===== src/rtl/imem_program_loader_pkg.sv =====
// Shared types and widths for the instruction-memory program loader.
//   loader_state_t   : loader FSM states
//   BYTE_W           : stream byte width
//   HALF_WORD / WORD : instruction and address widths
//   LOADER_HDR_BYTES : length header size in bytes
package imem_program_loader_pkg;

  localparam int unsigned BYTE_W           = 8;
  localparam int unsigned HALF_WORD        = 16;
  localparam int unsigned WORD             = 32;
  localparam int unsigned LOADER_HDR_BYTES = 2;
  localparam int unsigned LEN_W            = LOADER_HDR_BYTES * BYTE_W;

  typedef enum logic [3:0] {
    IDLE,
    LEN_LO,
    LEN_HI,
    DATA_LO,
    DATA_HI,
    WRITE,
    CSUM,
    DONE,
    ERR
  } loader_state_t;

  // Little-endian byte pair to half-word.
  function automatic logic [HALF_WORD-1:0] pack_half(input logic [BYTE_W-1:0] hi,
                                                     input logic [BYTE_W-1:0] lo);
    return {hi, lo};
  endfunction

endpackage


===== src/rtl/imem_program_loader_if.sv =====
// Byte-stream and instruction-memory write bus of the program loader.
//   byte_valid_i / byte_i / byte_ready_o        : valid/ready byte stream
//   program_mem_write_en_o / instruction_o /
//   instruction_addr_o                          : memory write port
// slave  : the loader (consumes stream, drives memory port)
// master : the stream source / memory side
interface imem_program_loader_if;
  import imem_program_loader_pkg::*;

  logic                 byte_valid_i;
  logic [BYTE_W-1:0]    byte_i;
  logic                 byte_ready_o;
  logic                 program_mem_write_en_o;
  logic [HALF_WORD-1:0] instruction_o;
  logic [WORD-1:0]      instruction_addr_o;

  modport slave (
    input  byte_valid_i, byte_i,
    output byte_ready_o, program_mem_write_en_o, instruction_o, instruction_addr_o
  );

  modport master (
    output byte_valid_i, byte_i,
    input  byte_ready_o, program_mem_write_en_o, instruction_o, instruction_addr_o
  );

endinterface


===== src/rtl/imem_program_loader.sv =====
// Boot-time loader: takes a length-prefixed byte stream, assembles little-endian
// half-words and writes them into instruction memory while holding the core in reset.
// Ports:
//   clk_i, reset_i (async, active-high)
//   start_i        : begin a load (IDLE, DONE, ERR only)
//   bus            : stream in + memory write port (imem_program_loader_if.slave)
//   cpu_reset_o    : core held in reset while high
//   busy_o         : load in progress
//   load_done_o    : image written, core released
//   load_error_o   : load aborted
// Build option: define LOADER_CHECKSUM_EN to require a trailing XOR checksum byte.
module imem_program_loader
  import imem_program_loader_pkg::*;
#(
  parameter int unsigned ADDR_W    = 9,
  parameter int unsigned BASE_ADDR = 0
) (
  input  logic                  clk_i,
  input  logic                  reset_i,
  input  logic                  start_i,
  imem_program_loader_if.slave  bus,
  output logic                  cpu_reset_o,
  output logic                  busy_o,
  output logic                  load_done_o,
  output logic                  load_error_o
);

  localparam int unsigned CNT_W = ADDR_W + 1;
  localparam int unsigned CMP_W = LEN_W + 1;
  localparam int unsigned DEPTH = 1 << ADDR_W;

  loader_state_t     state_q;
  logic [CNT_W-1:0]  idx_q;
  logic [LEN_W-1:0]  len_q;
  logic [BYTE_W-1:0] lo_q;
`ifdef LOADER_CHECKSUM_EN
  logic [BYTE_W-1:0] xor_q;
`endif

  logic             accept_c;
  logic [LEN_W-1:0] len_c;
  logic             last_c;

  assign accept_c = bus.byte_valid_i && bus.byte_ready_o;
  // Length header is complete when the hi byte arrives; lo byte parked in lo_q.
  assign len_c    = {bus.byte_i, lo_q};
  // Index counter is one bit wider than the address so N == depth terminates cleanly.
  assign last_c   = (CMP_W'(idx_q) + CMP_W'(1)) == {1'b0, len_q};

  // Loader FSM with registered outputs.
  always_ff @(posedge clk_i or posedge reset_i) begin
    if (reset_i) begin
      state_q                    <= IDLE;
      idx_q                      <= '0;
      len_q                      <= '0;
      lo_q                       <= '0;
`ifdef LOADER_CHECKSUM_EN
      xor_q                      <= '0;
`endif
      bus.byte_ready_o           <= 1'b0;
      bus.program_mem_write_en_o <= 1'b0;
      bus.instruction_o          <= '0;
      bus.instruction_addr_o     <= WORD'(BASE_ADDR);
      cpu_reset_o                <= 1'b1;
      busy_o                     <= 1'b0;
      load_done_o                <= 1'b0;
      load_error_o               <= 1'b0;
    end else begin
      bus.program_mem_write_en_o <= 1'b0;
`ifdef LOADER_CHECKSUM_EN
      if (accept_c) xor_q <= xor_q ^ bus.byte_i;
`endif
      unique case (state_q)
        IDLE, DONE, ERR: begin
          if (start_i) begin
            state_q          <= LEN_LO;
            idx_q            <= '0;
`ifdef LOADER_CHECKSUM_EN
            xor_q            <= '0;
`endif
            bus.byte_ready_o <= 1'b1;
            cpu_reset_o      <= 1'b1;
            busy_o           <= 1'b1;
            load_done_o      <= 1'b0;
            load_error_o     <= 1'b0;
          end
        end
        LEN_LO: begin
          if (accept_c) begin
            lo_q    <= bus.byte_i;
            state_q <= LEN_HI;
          end
        end
        LEN_HI: begin
          if (accept_c) begin
            len_q <= len_c;
            if (len_c == '0) begin
`ifdef LOADER_CHECKSUM_EN
              state_q          <= CSUM;
`else
              state_q          <= DONE;
              bus.byte_ready_o <= 1'b0;
              busy_o           <= 1'b0;
              load_done_o      <= 1'b1;
              cpu_reset_o      <= 1'b0;
`endif
            end else if ({1'b0, len_c} > CMP_W'(DEPTH)) begin
              state_q          <= ERR;
              bus.byte_ready_o <= 1'b0;
              busy_o           <= 1'b0;
              load_error_o     <= 1'b1;
            end else begin
              state_q <= DATA_LO;
            end
          end
        end
        DATA_LO: begin
          if (accept_c) begin
            lo_q    <= bus.byte_i;
            state_q <= DATA_HI;
          end
        end
        DATA_HI: begin
          if (accept_c) begin
            bus.program_mem_write_en_o <= 1'b1;
            bus.instruction_o          <= pack_half(bus.byte_i, lo_q);
            bus.instruction_addr_o     <= WORD'(BASE_ADDR) + WORD'(idx_q);
            bus.byte_ready_o           <= 1'b0;
            state_q                    <= WRITE;
          end
        end
        WRITE: begin
          idx_q <= idx_q + CNT_W'(1);
          if (last_c) begin
`ifdef LOADER_CHECKSUM_EN
            state_q          <= CSUM;
            bus.byte_ready_o <= 1'b1;
`else
            state_q          <= DONE;
            busy_o           <= 1'b0;
            load_done_o      <= 1'b1;
            cpu_reset_o      <= 1'b0;
`endif
          end else begin
            state_q          <= DATA_LO;
            bus.byte_ready_o <= 1'b1;
          end
        end
`ifdef LOADER_CHECKSUM_EN
        CSUM: begin
          // Running XOR over header, data and this byte must cancel to zero.
          if (accept_c) begin
            bus.byte_ready_o <= 1'b0;
            busy_o           <= 1'b0;
            if ((xor_q ^ bus.byte_i) == '0) begin
              state_q     <= DONE;
              load_done_o <= 1'b1;
              cpu_reset_o <= 1'b0;
            end else begin
              state_q      <= ERR;
              load_error_o <= 1'b1;
            end
          end
        end
`endif
        default: begin
          state_q          <= IDLE;
          bus.byte_ready_o <= 1'b0;
          busy_o           <= 1'b0;
        end
      endcase
    end
  end

endmodule


===== src/flat_wrapper.sv =====
// flat-port wrapper written by rule: the top's interface ports become plain ports
module imem_program_loader_flat import imem_program_loader_pkg::*;
#(
  parameter int unsigned ADDR_W    = 9,
  parameter int unsigned BASE_ADDR = 0
)
  (clk_i, reset_i, start_i, cpu_reset_o, busy_o, load_done_o, load_error_o, bus_byte_valid_i, bus_byte_i, bus_byte_ready_o, bus_program_mem_write_en_o, bus_instruction_o, bus_instruction_addr_o);
  imem_program_loader_if bus_i ();
  input  logic clk_i;
  input  logic reset_i;
  input  logic start_i;
  output logic cpu_reset_o;
  output logic busy_o;
  output logic load_done_o;
  output logic load_error_o;
  input wire logic [$bits(bus_i.byte_valid_i)-1:0] bus_byte_valid_i;
  input wire logic [$bits(bus_i.byte_i)-1:0] bus_byte_i;
  output wire logic [$bits(bus_i.byte_ready_o)-1:0] bus_byte_ready_o;
  output wire logic [$bits(bus_i.program_mem_write_en_o)-1:0] bus_program_mem_write_en_o;
  output wire logic [$bits(bus_i.instruction_o)-1:0] bus_instruction_o;
  output wire logic [$bits(bus_i.instruction_addr_o)-1:0] bus_instruction_addr_o;
  assign bus_i.byte_valid_i = bus_byte_valid_i;
  assign bus_i.byte_i = bus_byte_i;
  assign bus_byte_ready_o = bus_i.byte_ready_o;
  assign bus_program_mem_write_en_o = bus_i.program_mem_write_en_o;
  assign bus_instruction_o = bus_i.instruction_o;
  assign bus_instruction_addr_o = bus_i.instruction_addr_o;
  imem_program_loader #(.ADDR_W(ADDR_W), .BASE_ADDR(BASE_ADDR)) u_core (.clk_i(clk_i), .reset_i(reset_i), .start_i(start_i), .bus(bus_i), .cpu_reset_o(cpu_reset_o), .busy_o(busy_o), .load_done_o(load_done_o), .load_error_o(load_error_o));
endmodule

===== config.mk =====
export PLATFORM = ihp-sg13g2
export DESIGN_NAME = imem_program_loader_flat
export DESIGN_NICKNAME = d
export VERILOG_FILES = /design/src/rtl/imem_program_loader_pkg.sv /design/src/rtl/imem_program_loader_if.sv /design/src/rtl/imem_program_loader.sv /design/src/flat_wrapper.sv
export SDC_FILE = /design/constraint.sdc
export NUM_CORES = 1
export LEC_CHECK = 0
export BUFFER_PORTS_ARGS = -buffer_cell sg13g2_buf_2
export CORE_UTILIZATION = 51
export DETAILED_ROUTE_END_ITERATION = 10
export PLACE_DENSITY_LB_ADDON = 0.1
export SYNTH_ARGS = -nofsm -noshare
export SYNTH_HDL_FRONTEND = slang
export SYNTH_SLANG_ARGS = --single-unit

===== constraint.sdc =====
create_clock -name clk_i -period 1.5 [get_ports clk_i]
set_input_delay 0.15 -clock clk_i [delete_from_list [all_inputs] [get_ports clk_i]]
set_output_delay 0.15 -clock clk_i [all_outputs]
set_load 0.02 [all_outputs]

==> results.cfg, run 1 <==
[yosys]
ys_types = 36
ys_seq_elements = 70
synth_cells = 345
seq_area_frac_synth_pct = 53.2
synth_area_per_cell_um2 = 18.7
synth-simple-area-share_pct = 14.3
ys.flop_type = dfrbpq_1
synth-compound-area-share_pct = 8.48
synth_comb_area_leader = multiplexers
synth_xor_area_share_pct = 2.93
ys_warn_count = 1
netlist_area_um2 = 6440
synthMuxAreaShare_pct = 14.7

[critical_path]
setup.worst_path.end_class = flop
worst-path-buf-inv = 2
slowest_delay_ns = 0.20
critPathLaunch = u_core.idx_q[2]$_DFFE_PP0P_
reg2reg_to = u_core.state_q[2]$_DFFE_PP0P_
critPathMaxFanout = 5
crit_type = reg2reg
reg2reg_depth = 9
reg2reg_slack_ns = 0.09
critPathLaunchType = flop
required_ns = 1.71
slowest_stage = dfrbpq_2
crit_top_cell = mux2_1
cp_cell_sequence = and3_2 > buf_8 > and2_2 > mux2_1 > mux2_1 > nand4_1 > buf_1 > o21ai_1 > mux2_1
arrival_ns = 1.62
r2r_start = u_core.idx_q[2]$_DFFE_PP0P_
cp_top_family = simple AND/OR/NAND/NOR gates

[routing]
postRouteAntennaNets = 0
vias_per_cell = 5.87
drc = 0
via_count = 2607
wire_per_inst_um = 24.8
dr.pass1.iters = 4
drt_iter0_markers = 140
drt-total-wl_um = 11000

[die]
die-area_um2 = 21700
start_util_pct = 52.5
die_h_um = 147
core_area_um2 = 12300
rows = 29
die_x_um = 147
io_pins = 66
n_tap_cell = 0

[final_layout]
utilization_pct = 60.9
syn_to_final_growth_pct = 16.0
fill_cells = 644
multi_input_area_um2 = 2600
seq_area_um2 = 3430
final_cell_mix = dfrbpq_1, mux2_1, buf_2, buf_1, o21ai_1
stdcell_area_um2 = 7470
diodes = 0
finalNetCount = 448
layout_commonest_cell = dfrbpq_1
layout-drive-gt1-share_pct = 18.5

[global_route]
grt.overflow.total = 0
grt_use_total_pct = 7.27
gr-usage-metal3_pct = 11.7
grt_pass1_wl_um = 17600
antenna_found_initial = 0
grt_pass1_vias = 2737
busiest_layer = Metal2
metal4_usage_pct = 0
grt_max_degree = 17
use_metal2_pct = 18.1

[worst_hold_path]
min_path_cells = 2
worstHoldPathType = in2reg
min_from = bus_byte_i[2]
hold_end = u_core.lo_q[2]$_DFFE_PP0P_

[cts]
path_clk_slew_ns = 0.03
htree_levels = 4
cts-root-buf = buf_4
cts.sinks = 70
cts_tree = done
clockBufferDepth = 2
numCtsBuffers = 17
cts_hold_buf = 0
insertion_delay_ns = 0.33

[sta]
final_max_slew_viol_count = 0
setup_ws_ns = 0.0901
setup_violations = 0
slew_headroom_pct = 90.6
clock-skew-final_ns = 0.00657
period_share_pct = 94.0
drv_fanout = 1
rsz0062_at_grt = yes
period_minus_slack_ns = 1.41
fin_setup_tns_ns = 0
clock.fmax_ghz = 0.709
timing.final.hold_violations = 0
worst_pin_slew_ns = 0.236

[power_and_ir_drop]
fin_total_pwr_uw = 6780
peakVddDrop_mv = 10.4
p_leak_uw = 0.342
power_per_cell_area_nw_per_um2 = 907

[job]
maxCapViolations = 0

[placed_design]
dp_slack_ns = 0.0140
gp_congestion = 0.526
dpl.hpwl_um = 8600
portBuffers = 43
place_area_um2 = 6970

[outcome]
violations = fanout limit
status = finished with violations
## Yosys cell counts, types with 3 or more instances
cell type / count / area (um^2)
dfrbpq_1: 70 / 3430
nor3_1: 10 / 90.7
and2_1: 3 / 27.2
xnor2_1: 8 / 116
o21ai_1: 30 / 272
a21o_1: 5 / 63.5
nor2b_1: 4 / 36.3
nand2b_1: 6 / 54.4
a21oi_1: 18 / 163
buf_2: 3 / 27.2
mux2_1: 51 / 925
inv_1: 11 / 59.9
xor2_1: 5 / 72.6
nor2_1: 26 / 189
buf_1: 30 / 218
nand2_1: 24 / 174
a22oi_1: 3 / 32.5
buf_8: 3 / 70.8
nand3_1: 9 / 81.6
nand4_1: 5 / 54.4
## routing by layer
metal   vias up  wire, um
Metal5        -         0
Metal4        0       191
Metal3       41      5120
Metal2     1162      5690
Metal1     1404         -
## flip-flops by register name, summed over array words and instances (netlist names)
name	flops
u_core.bus.byte_ready_o	1
u_core.bus.instruction_addr_o	10
u_core.bus.instruction_o	16
u_core.bus.program_mem_write_en_o	1
u_core.busy_o	1
u_core.cpu_reset_o	1
u_core.idx_q	10
u_core.len_q	16
u_core.lo_q	8
u_core.load_done_o	1
u_core.load_error_o	1
u_core.state_q	4
## per-stage QoR
stage               std cells  hold WS, ns
finish                    444       0.0442
global route              444       0.0138
floorplan                 366        0.279
global placement          414        0.270
CTS                       441       0.0285
detailed placement        414        0.275
## final cells by class
| type | instances | area share, % |
|---|---|---|
| sequential | 70 | 45.9 |
| multi-input combinational | 225 | 34.8 |
| timing repair buffer | 89 | 10.3 |
| clock buffer | 17 | 5.25 |
| tie | 22 | 2.14 |
| inverter | 11 | 0.826 |
| clock inverter | 10 | 0.729 |
## report_power, final
part           switching [uW]  total, uW  internal, uW
clock network             514       1340           822
registers                 295       3730          3440
logic                     888       1710           820
## worst max-delay path by stage
stage / slack [ns] / cells past startpoint / to
after floorplan: 0.01 / 10 / u_core.bus.byte_ready_o$_DFFE_PP0P_
after global placement: 0.03 / 7 / u_core.bus.byte_ready_o$_DFFE_PP0P_
after detailed placement: 0.01 / 9 / u_core.state_q[2]$_DFFE_PP0P_
after CTS: 0.007 / 9 / u_core.state_q[2]$_DFFE_PP0P_
after global routing: -0.02 / 8 / u_core.state_q[2]$_DFFE_PP0P_
final: 0.09 / 9 / u_core.state_q[2]$_DFFE_PP0P_
## what timing repair did
action,4_1_cts,5_1_grt
setup endpoints to repair,0,5
setup buffers,0,3
resized for setup,0,8
## kinds of logic after synthesis
kind of cell              after synthesis
AOI/OAI and AO/OA                      57
xor gates and xnor gates               13
buffers and inverters                  49
DFF                                    70
muxes                                  52
other                                   1
and+or+nand+nor                       103
(Power assumes the default switching activity.)
==> inputs of run 2 (changes only) <==
- SETUP_SLACK_MARGIN: default -> 0.4
==> results.cfg, run 2 (synthesized netlist as in run 1, its figures left out) <==
[outcome]
status = finished with violations
violations = fanout limit

[routing]
drt-total-wl_um = 11500
wire_per_inst_um = 24.6
postRouteAntennaNets = 0
drc = 0
via_count = 2694
wl_metal3_um = 5160
vias_per_cell = 5.78
drt_iter0_markers = 159
routed-wl-metal4_um = 192
dr.pass1.iters = 4
metal2_length_um = 6130
highest_layer = Metal4

[global_route]
grt_max_degree = 17
antenna_found_initial = 0
grt_pass1_vias = 2867
grt_use_total_pct = 7.55
grt.overflow.total = 0
grt_pass1_wl_um = 18200

[final_layout]
finalNetCount = 470
reg.largest.list = u_core.bus.instruction_o: 16 flops, u_core.len_q: 16 flops
utilization_pct = 64.5
stdcell_area_um2 = 7910
layout_commonest_cell = buf_2
multi_input_area_um2 = 2710
syn_to_final_growth_pct = 22.8
diodes = 0
seq_area_um2 = 3450
final_cell_mix = buf_2, dfrbpq_1, mux2_1, buf_1, o21ai_1
layout-drive-gt1-share_pct = 29.2
fill_cells = 592

[placed_design]
dp_slack_ns = -0.0597
gp_congestion = 0.519
dpl.hpwl_um = 8550
place_area_um2 = 6980
portBuffers = 43

[cts]
cts-root-buf = buf_4
clockBufferDepth = 2
cts_hold_buf = 0
htree_levels = 4
path_clk_slew_ns = 0.03
cts.sinks = 70
numCtsBuffers = 17
cts_tree = done
insertion_delay_ns = 0.33

[sta]
drv_fanout = 1
clock-skew-final_ns = 0.00355
period_share_pct = 99.1
setup_ws_ns = 0.0131
slew_headroom_pct = 90.4
period_minus_slack_ns = 1.49
final_max_slew_viol_count = 0
setup_violations = 0
rsz0062_at_grt = yes
fin_setup_tns_ns = 0
timing.final.hold_violations = 0
worst_pin_slew_ns = 0.242
clock.fmax_ghz = 0.673

[critical_path]
crit_type = reg2reg
critPathLaunchType = flop
reg2reg_depth = 8
arrival_ns = 1.70
setup.worst_path.end_class = flop
required_ns = 1.72
critPathMaxFanout = 5

[die]
start_util_pct = 52.5
io_pins = 66
die-area_um2 = 21700
die_x_um = 147
n_tap_cell = 0
die_h_um = 147
core_area_um2 = 12300
rows = 29

[worst_hold_path]
worstHoldPathType = in2reg
min_path_cells = 2

[power_and_ir_drop]
p_leak_uw = 0.329
peakVddDrop_mv = 8.87
power_per_cell_area_nw_per_um2 = 895

[job]
maxCapViolations = 0
==> run 2: worst paths after layout <==
kind	startpoint	to	slack (ns)
max	u_core.idx_q[1]$_DFFE_PP0P_	u_core.bus.byte_ready_o$_DFFE_PP0P_	0.01
min	bus_byte_i[3]	u_core.len_q[11]$_DFFE_PP0P_	0.04
max reg2reg	u_core.idx_q[1]$_DFFE_PP0P_	u_core.bus.byte_ready_o$_DFFE_PP0P_	0.01
min reg2reg	u_core.bus.instruction_addr_o[2]$_DFFE_PP0P_	u_core.bus.instruction_addr_o[2]$_DFFE_PP0P_	0.28
max in group asynchronous	reset_i	u_core.lo_q[0]$_DFFE_PP0P_	0.96
min in group asynchronous	reset_i	u_core.bus.instruction_o[9]$_DFFE_PP0P_	0.08
==> run 2: through the flow <==
step                      std cells  hold slack (ns)  total power (uW)
after detailed placement        414            0.276              5450
after global placement          414            0.271              5420
after CTS                       455           0.0191              6920
after floorplan                 366            0.279              4960
final                           466           0.0377              7080
after global routing            466          0.00607              7460
==> run 2: area by class of cell <==
| class | instances | share of cell area (%) |
|---|---|---|
| repair buffers | 111 | 13.6 |
| flip-flops and latches | 70 | 43.7 |
| clock inverters | 10 | 0.688 |
| inverters | 11 | 0.780 |
| multi-input cells | 225 | 34.3 |
| tie cells | 22 | 2.02 |
| clock buffers | 17 | 4.96 |
==> run 2: metal layers <==
metal,GRT usage (%),up-vias
Metal5,0,-
Metal4,0,0
Metal3,12.3,38
Metal2,18.7,1213
Metal1,-,1443
==> run 2: report_power, final <==
group          total [uW]  switching (uW)  internal, uW
registers            3770             316          3450
clock network        1330             512           823
logic                1970             962          1010
==> run 2: repair_timing <==
| action | in CTS | in global routing |
|---|---|---|
| gates resized for setup | 30 | 45 |
| setup buffers | 14 | 11 |
| pin swaps | 15 | 13 |
| setup endpoints to repair | 50 | 67 |
==> run 2: worst max-delay path: stages (launching register included) <==
cell and delay, ns:
dfrbpq_2 0.19, and3_2 0.17, and3_1 0.18, mux2_1 0.17, o21ai_1 0.06, nand4_1 0.21
buf_1 0.11, o21ai_1 0.09, mux2_1 0.17
==> inputs of run 3 (changes only) <==
- CORE_UTILIZATION: 51 -> 55
- clock period: 1.5 -> 1.6 ns (I/O delays scaled with it)
==> results.cfg, run 3 (synthesized netlist as in run 1, its figures left out) <==
[outcome]
status = finished with violations
violations = fanout limit

[final_layout]
layout_commonest_cell = dfrbpq_1
fill_cells = 540
finalNetCount = 462
syn_to_final_growth_pct = 19.2
diodes = 0
reg.largest.list = u_core.bus.instruction_o: 16 flops, u_core.len_q: 16 flops
layout-drive-gt1-share_pct = 23.4
seq_area_um2 = 3440
stdcell_count = 458
final_cell_mix = dfrbpq_1, buf_2, mux2_1, buf_1, o21ai_1
utilization_pct = 67.4
multi_input_area_um2 = 2660

[placed_design]
portBuffers = 43
dp_slack_ns = 0.0964
placed_cells = 410
dpl.hpwl_um = 8570
gp_congestion = 0.496

[power_and_ir_drop]
p_comb_share_pct = 27.0
p_leak_uw = 0.281
pwr-share-clk_pct = 19.2
p_int_uw = 4870
peakVddDrop_mv = 8.06
power_switching_uw = 1660
switching_share_pct = 25.4
sequentialPowerShare_pct = 53.9
power_per_cell_area_nw_per_um2 = 852
fin_total_pwr_uw = 6540

[sta]
drv_fanout = 1
clock.fmax_ghz = 0.680
worst_pin_slew_ns = 0.256
timing.final.hold_violations = 0
period_minus_slack_ns = 1.47
slew_headroom_pct = 89.8
setup_violations = 0
clock-skew-final_ns = 0.00521
final_max_slew_viol_count = 0
period_share_pct = 91.9
rsz0062_at_grt = yes
fin_setup_tns_ns = 0
setup_ws_ns = 0.130

[critical_path]
critPathLaunchType = flop
reg2reg_slack_ns = 0.13
cp_cell_sequence = and4_2 > nand3_1 > o21ai_1 > and4_1 > nand4_1 > o21ai_1 > mux2_1
arrival_ns = 1.69
critPathMaxFanout = 5
crit_type = reg2reg
r2r_start = u_core.idx_q[6]$_DFFE_PP0P_
slowest_delay_ns = 0.22
required_ns = 1.82
reg2reg_depth = 7
reg2reg_to = u_core.bus.byte_ready_o$_DFFE_PP0P_
setup.worst_path.end_class = flop
crit_top_cell = o21ai_1
slowest_stage = and4_2

[worst_hold_path]
worstHoldPathType = in2reg
hold_end = u_core.lo_q[7]$_DFFE_PP0P_
min_path_cells = 2
min_from = bus_byte_i[7]

[routing]
drc = 0
drt-total-wl_um = 11600
drt_iter0_markers = 184
wire_per_inst_um = 25.4
dr.pass1.iters = 4
postRouteAntennaNets = 0
vias_per_cell = 6.05
via_count = 2770

[cts]
cts-root-buf = buf_4
cts_tree = done
cts.sinks = 70
insertion_delay_ns = 0.33
numCtsBuffers = 17
clockBufferDepth = 2
htree_levels = 4
cts_hold_buf = 0
path_clk_slew_ns = 0.03

[die]
core_area_um2 = 11400
rows = 28
start_util_pct = 56.6
n_tap_cell = 0
die-area_um2 = 20500
die_h_um = 143
die_x_um = 143
io_pins = 66

[global_route]
grt_pass1_wl_um = 18300
grt_use_total_pct = 8.06
grt.overflow.total = 0
antenna_found_initial = 0
grt_max_degree = 17
grt_pass1_vias = 2875

[job]
maxCapViolations = 0
==> run 3: changes by cell type in the layout (fill, tap and decap cells not counted), moves of 4 or more <==
cell / change
buf_4: -8
buf_1: +7
dfrbpq_1: +5
dfrbpq_2: -5
buf_2: -4
==> run 3: cell type report <==
class,count,share of cell area (%)
sequential,70,44.9
clock buffer,17,5.11
clock inverter,10,0.709
inverter,11,0.804
tie,22,2.08
multi-input combinational,225,34.7
timing repair buffer,103,11.7
==> run 3: timing repair <==
item / CTS / global route
pin swaps: 9 / 9
endpoints found under the setup margin: 36 / 53
setup buffers: 13 / 8
resized for setup: 19 / 25
==> run 3: worst max path at each step <==
stage / from / endpoint / slack, ns / cells past startpoint
5_1_grt: u_core.idx_q[6]$_DFFE_PP0P_ / u_core.state_q[2]$_DFFE_PP0P_ / 0.08 / 8
2_1_floorplan: u_core.idx_q[1]$_DFFE_PP0P_ / u_core.bus.byte_ready_o$_DFFE_PP0P_ / 0.14 / 10
6_report: u_core.idx_q[6]$_DFFE_PP0P_ / u_core.bus.byte_ready_o$_DFFE_PP0P_ / 0.13 / 7
3_3_place_gp: u_core.idx_q[1]$_DFFE_PP0P_ / u_core.bus.byte_ready_o$_DFFE_PP0P_ / 0.15 / 7
4_1_cts: u_core.idx_q[1]$_DFFE_PP0P_ / u_core.bus.byte_ready_o$_DFFE_PP0P_ / 0.18 / 7
3_5_place_dp: u_core.idx_q[0]$_DFFE_PP0P_ / u_core.bus.byte_ready_o$_DFFE_PP0P_ / 0.1 / 8
==> run 3: power by group through the flow <==
| stage | clock network, uW | logic [uW] | registers (uW) |
|---|---|---|---|
| after floorplan | 0 | 1050 | 3580 |
| after global placement | 0 | 1540 | 3530 |
| after detailed placement | 0 | 1570 | 3540 |
| after CTS | 1280 | 1640 | 3530 |
| after global routing | 1360 | 1930 | 3580 |
| final | 1250 | 1760 | 3520 |
==> run 3: critical path: cells and delay by family, from the launching register on <==
family,cells,cell delay [ns]
compound gates,2,0.29
flops,1,0.20
mux,1,0.18
simple gates,4,0.69
==> run 3: stage by stage <==
stage          hold WS, ns  instance area (um^2)
2_1_floorplan        0.288                  6620
5_1_grt             0.0183                  7670
4_1_cts             0.0311                  7520
3_3_place_gp         0.272                  6930
6_report            0.0419                  7670
3_5_place_dp         0.277                  6930
==> run 3: metal layers <==
metal / global-route usage (%) / wire length (um) / vias to the layer above
Metal5: 0 / 0 / -
Metal4: 0 / 357 / 0
Metal3: 12.7 / 5240 / 81
Metal2: 20.3 / 6050 / 1266
Metal1: - / - / 1423
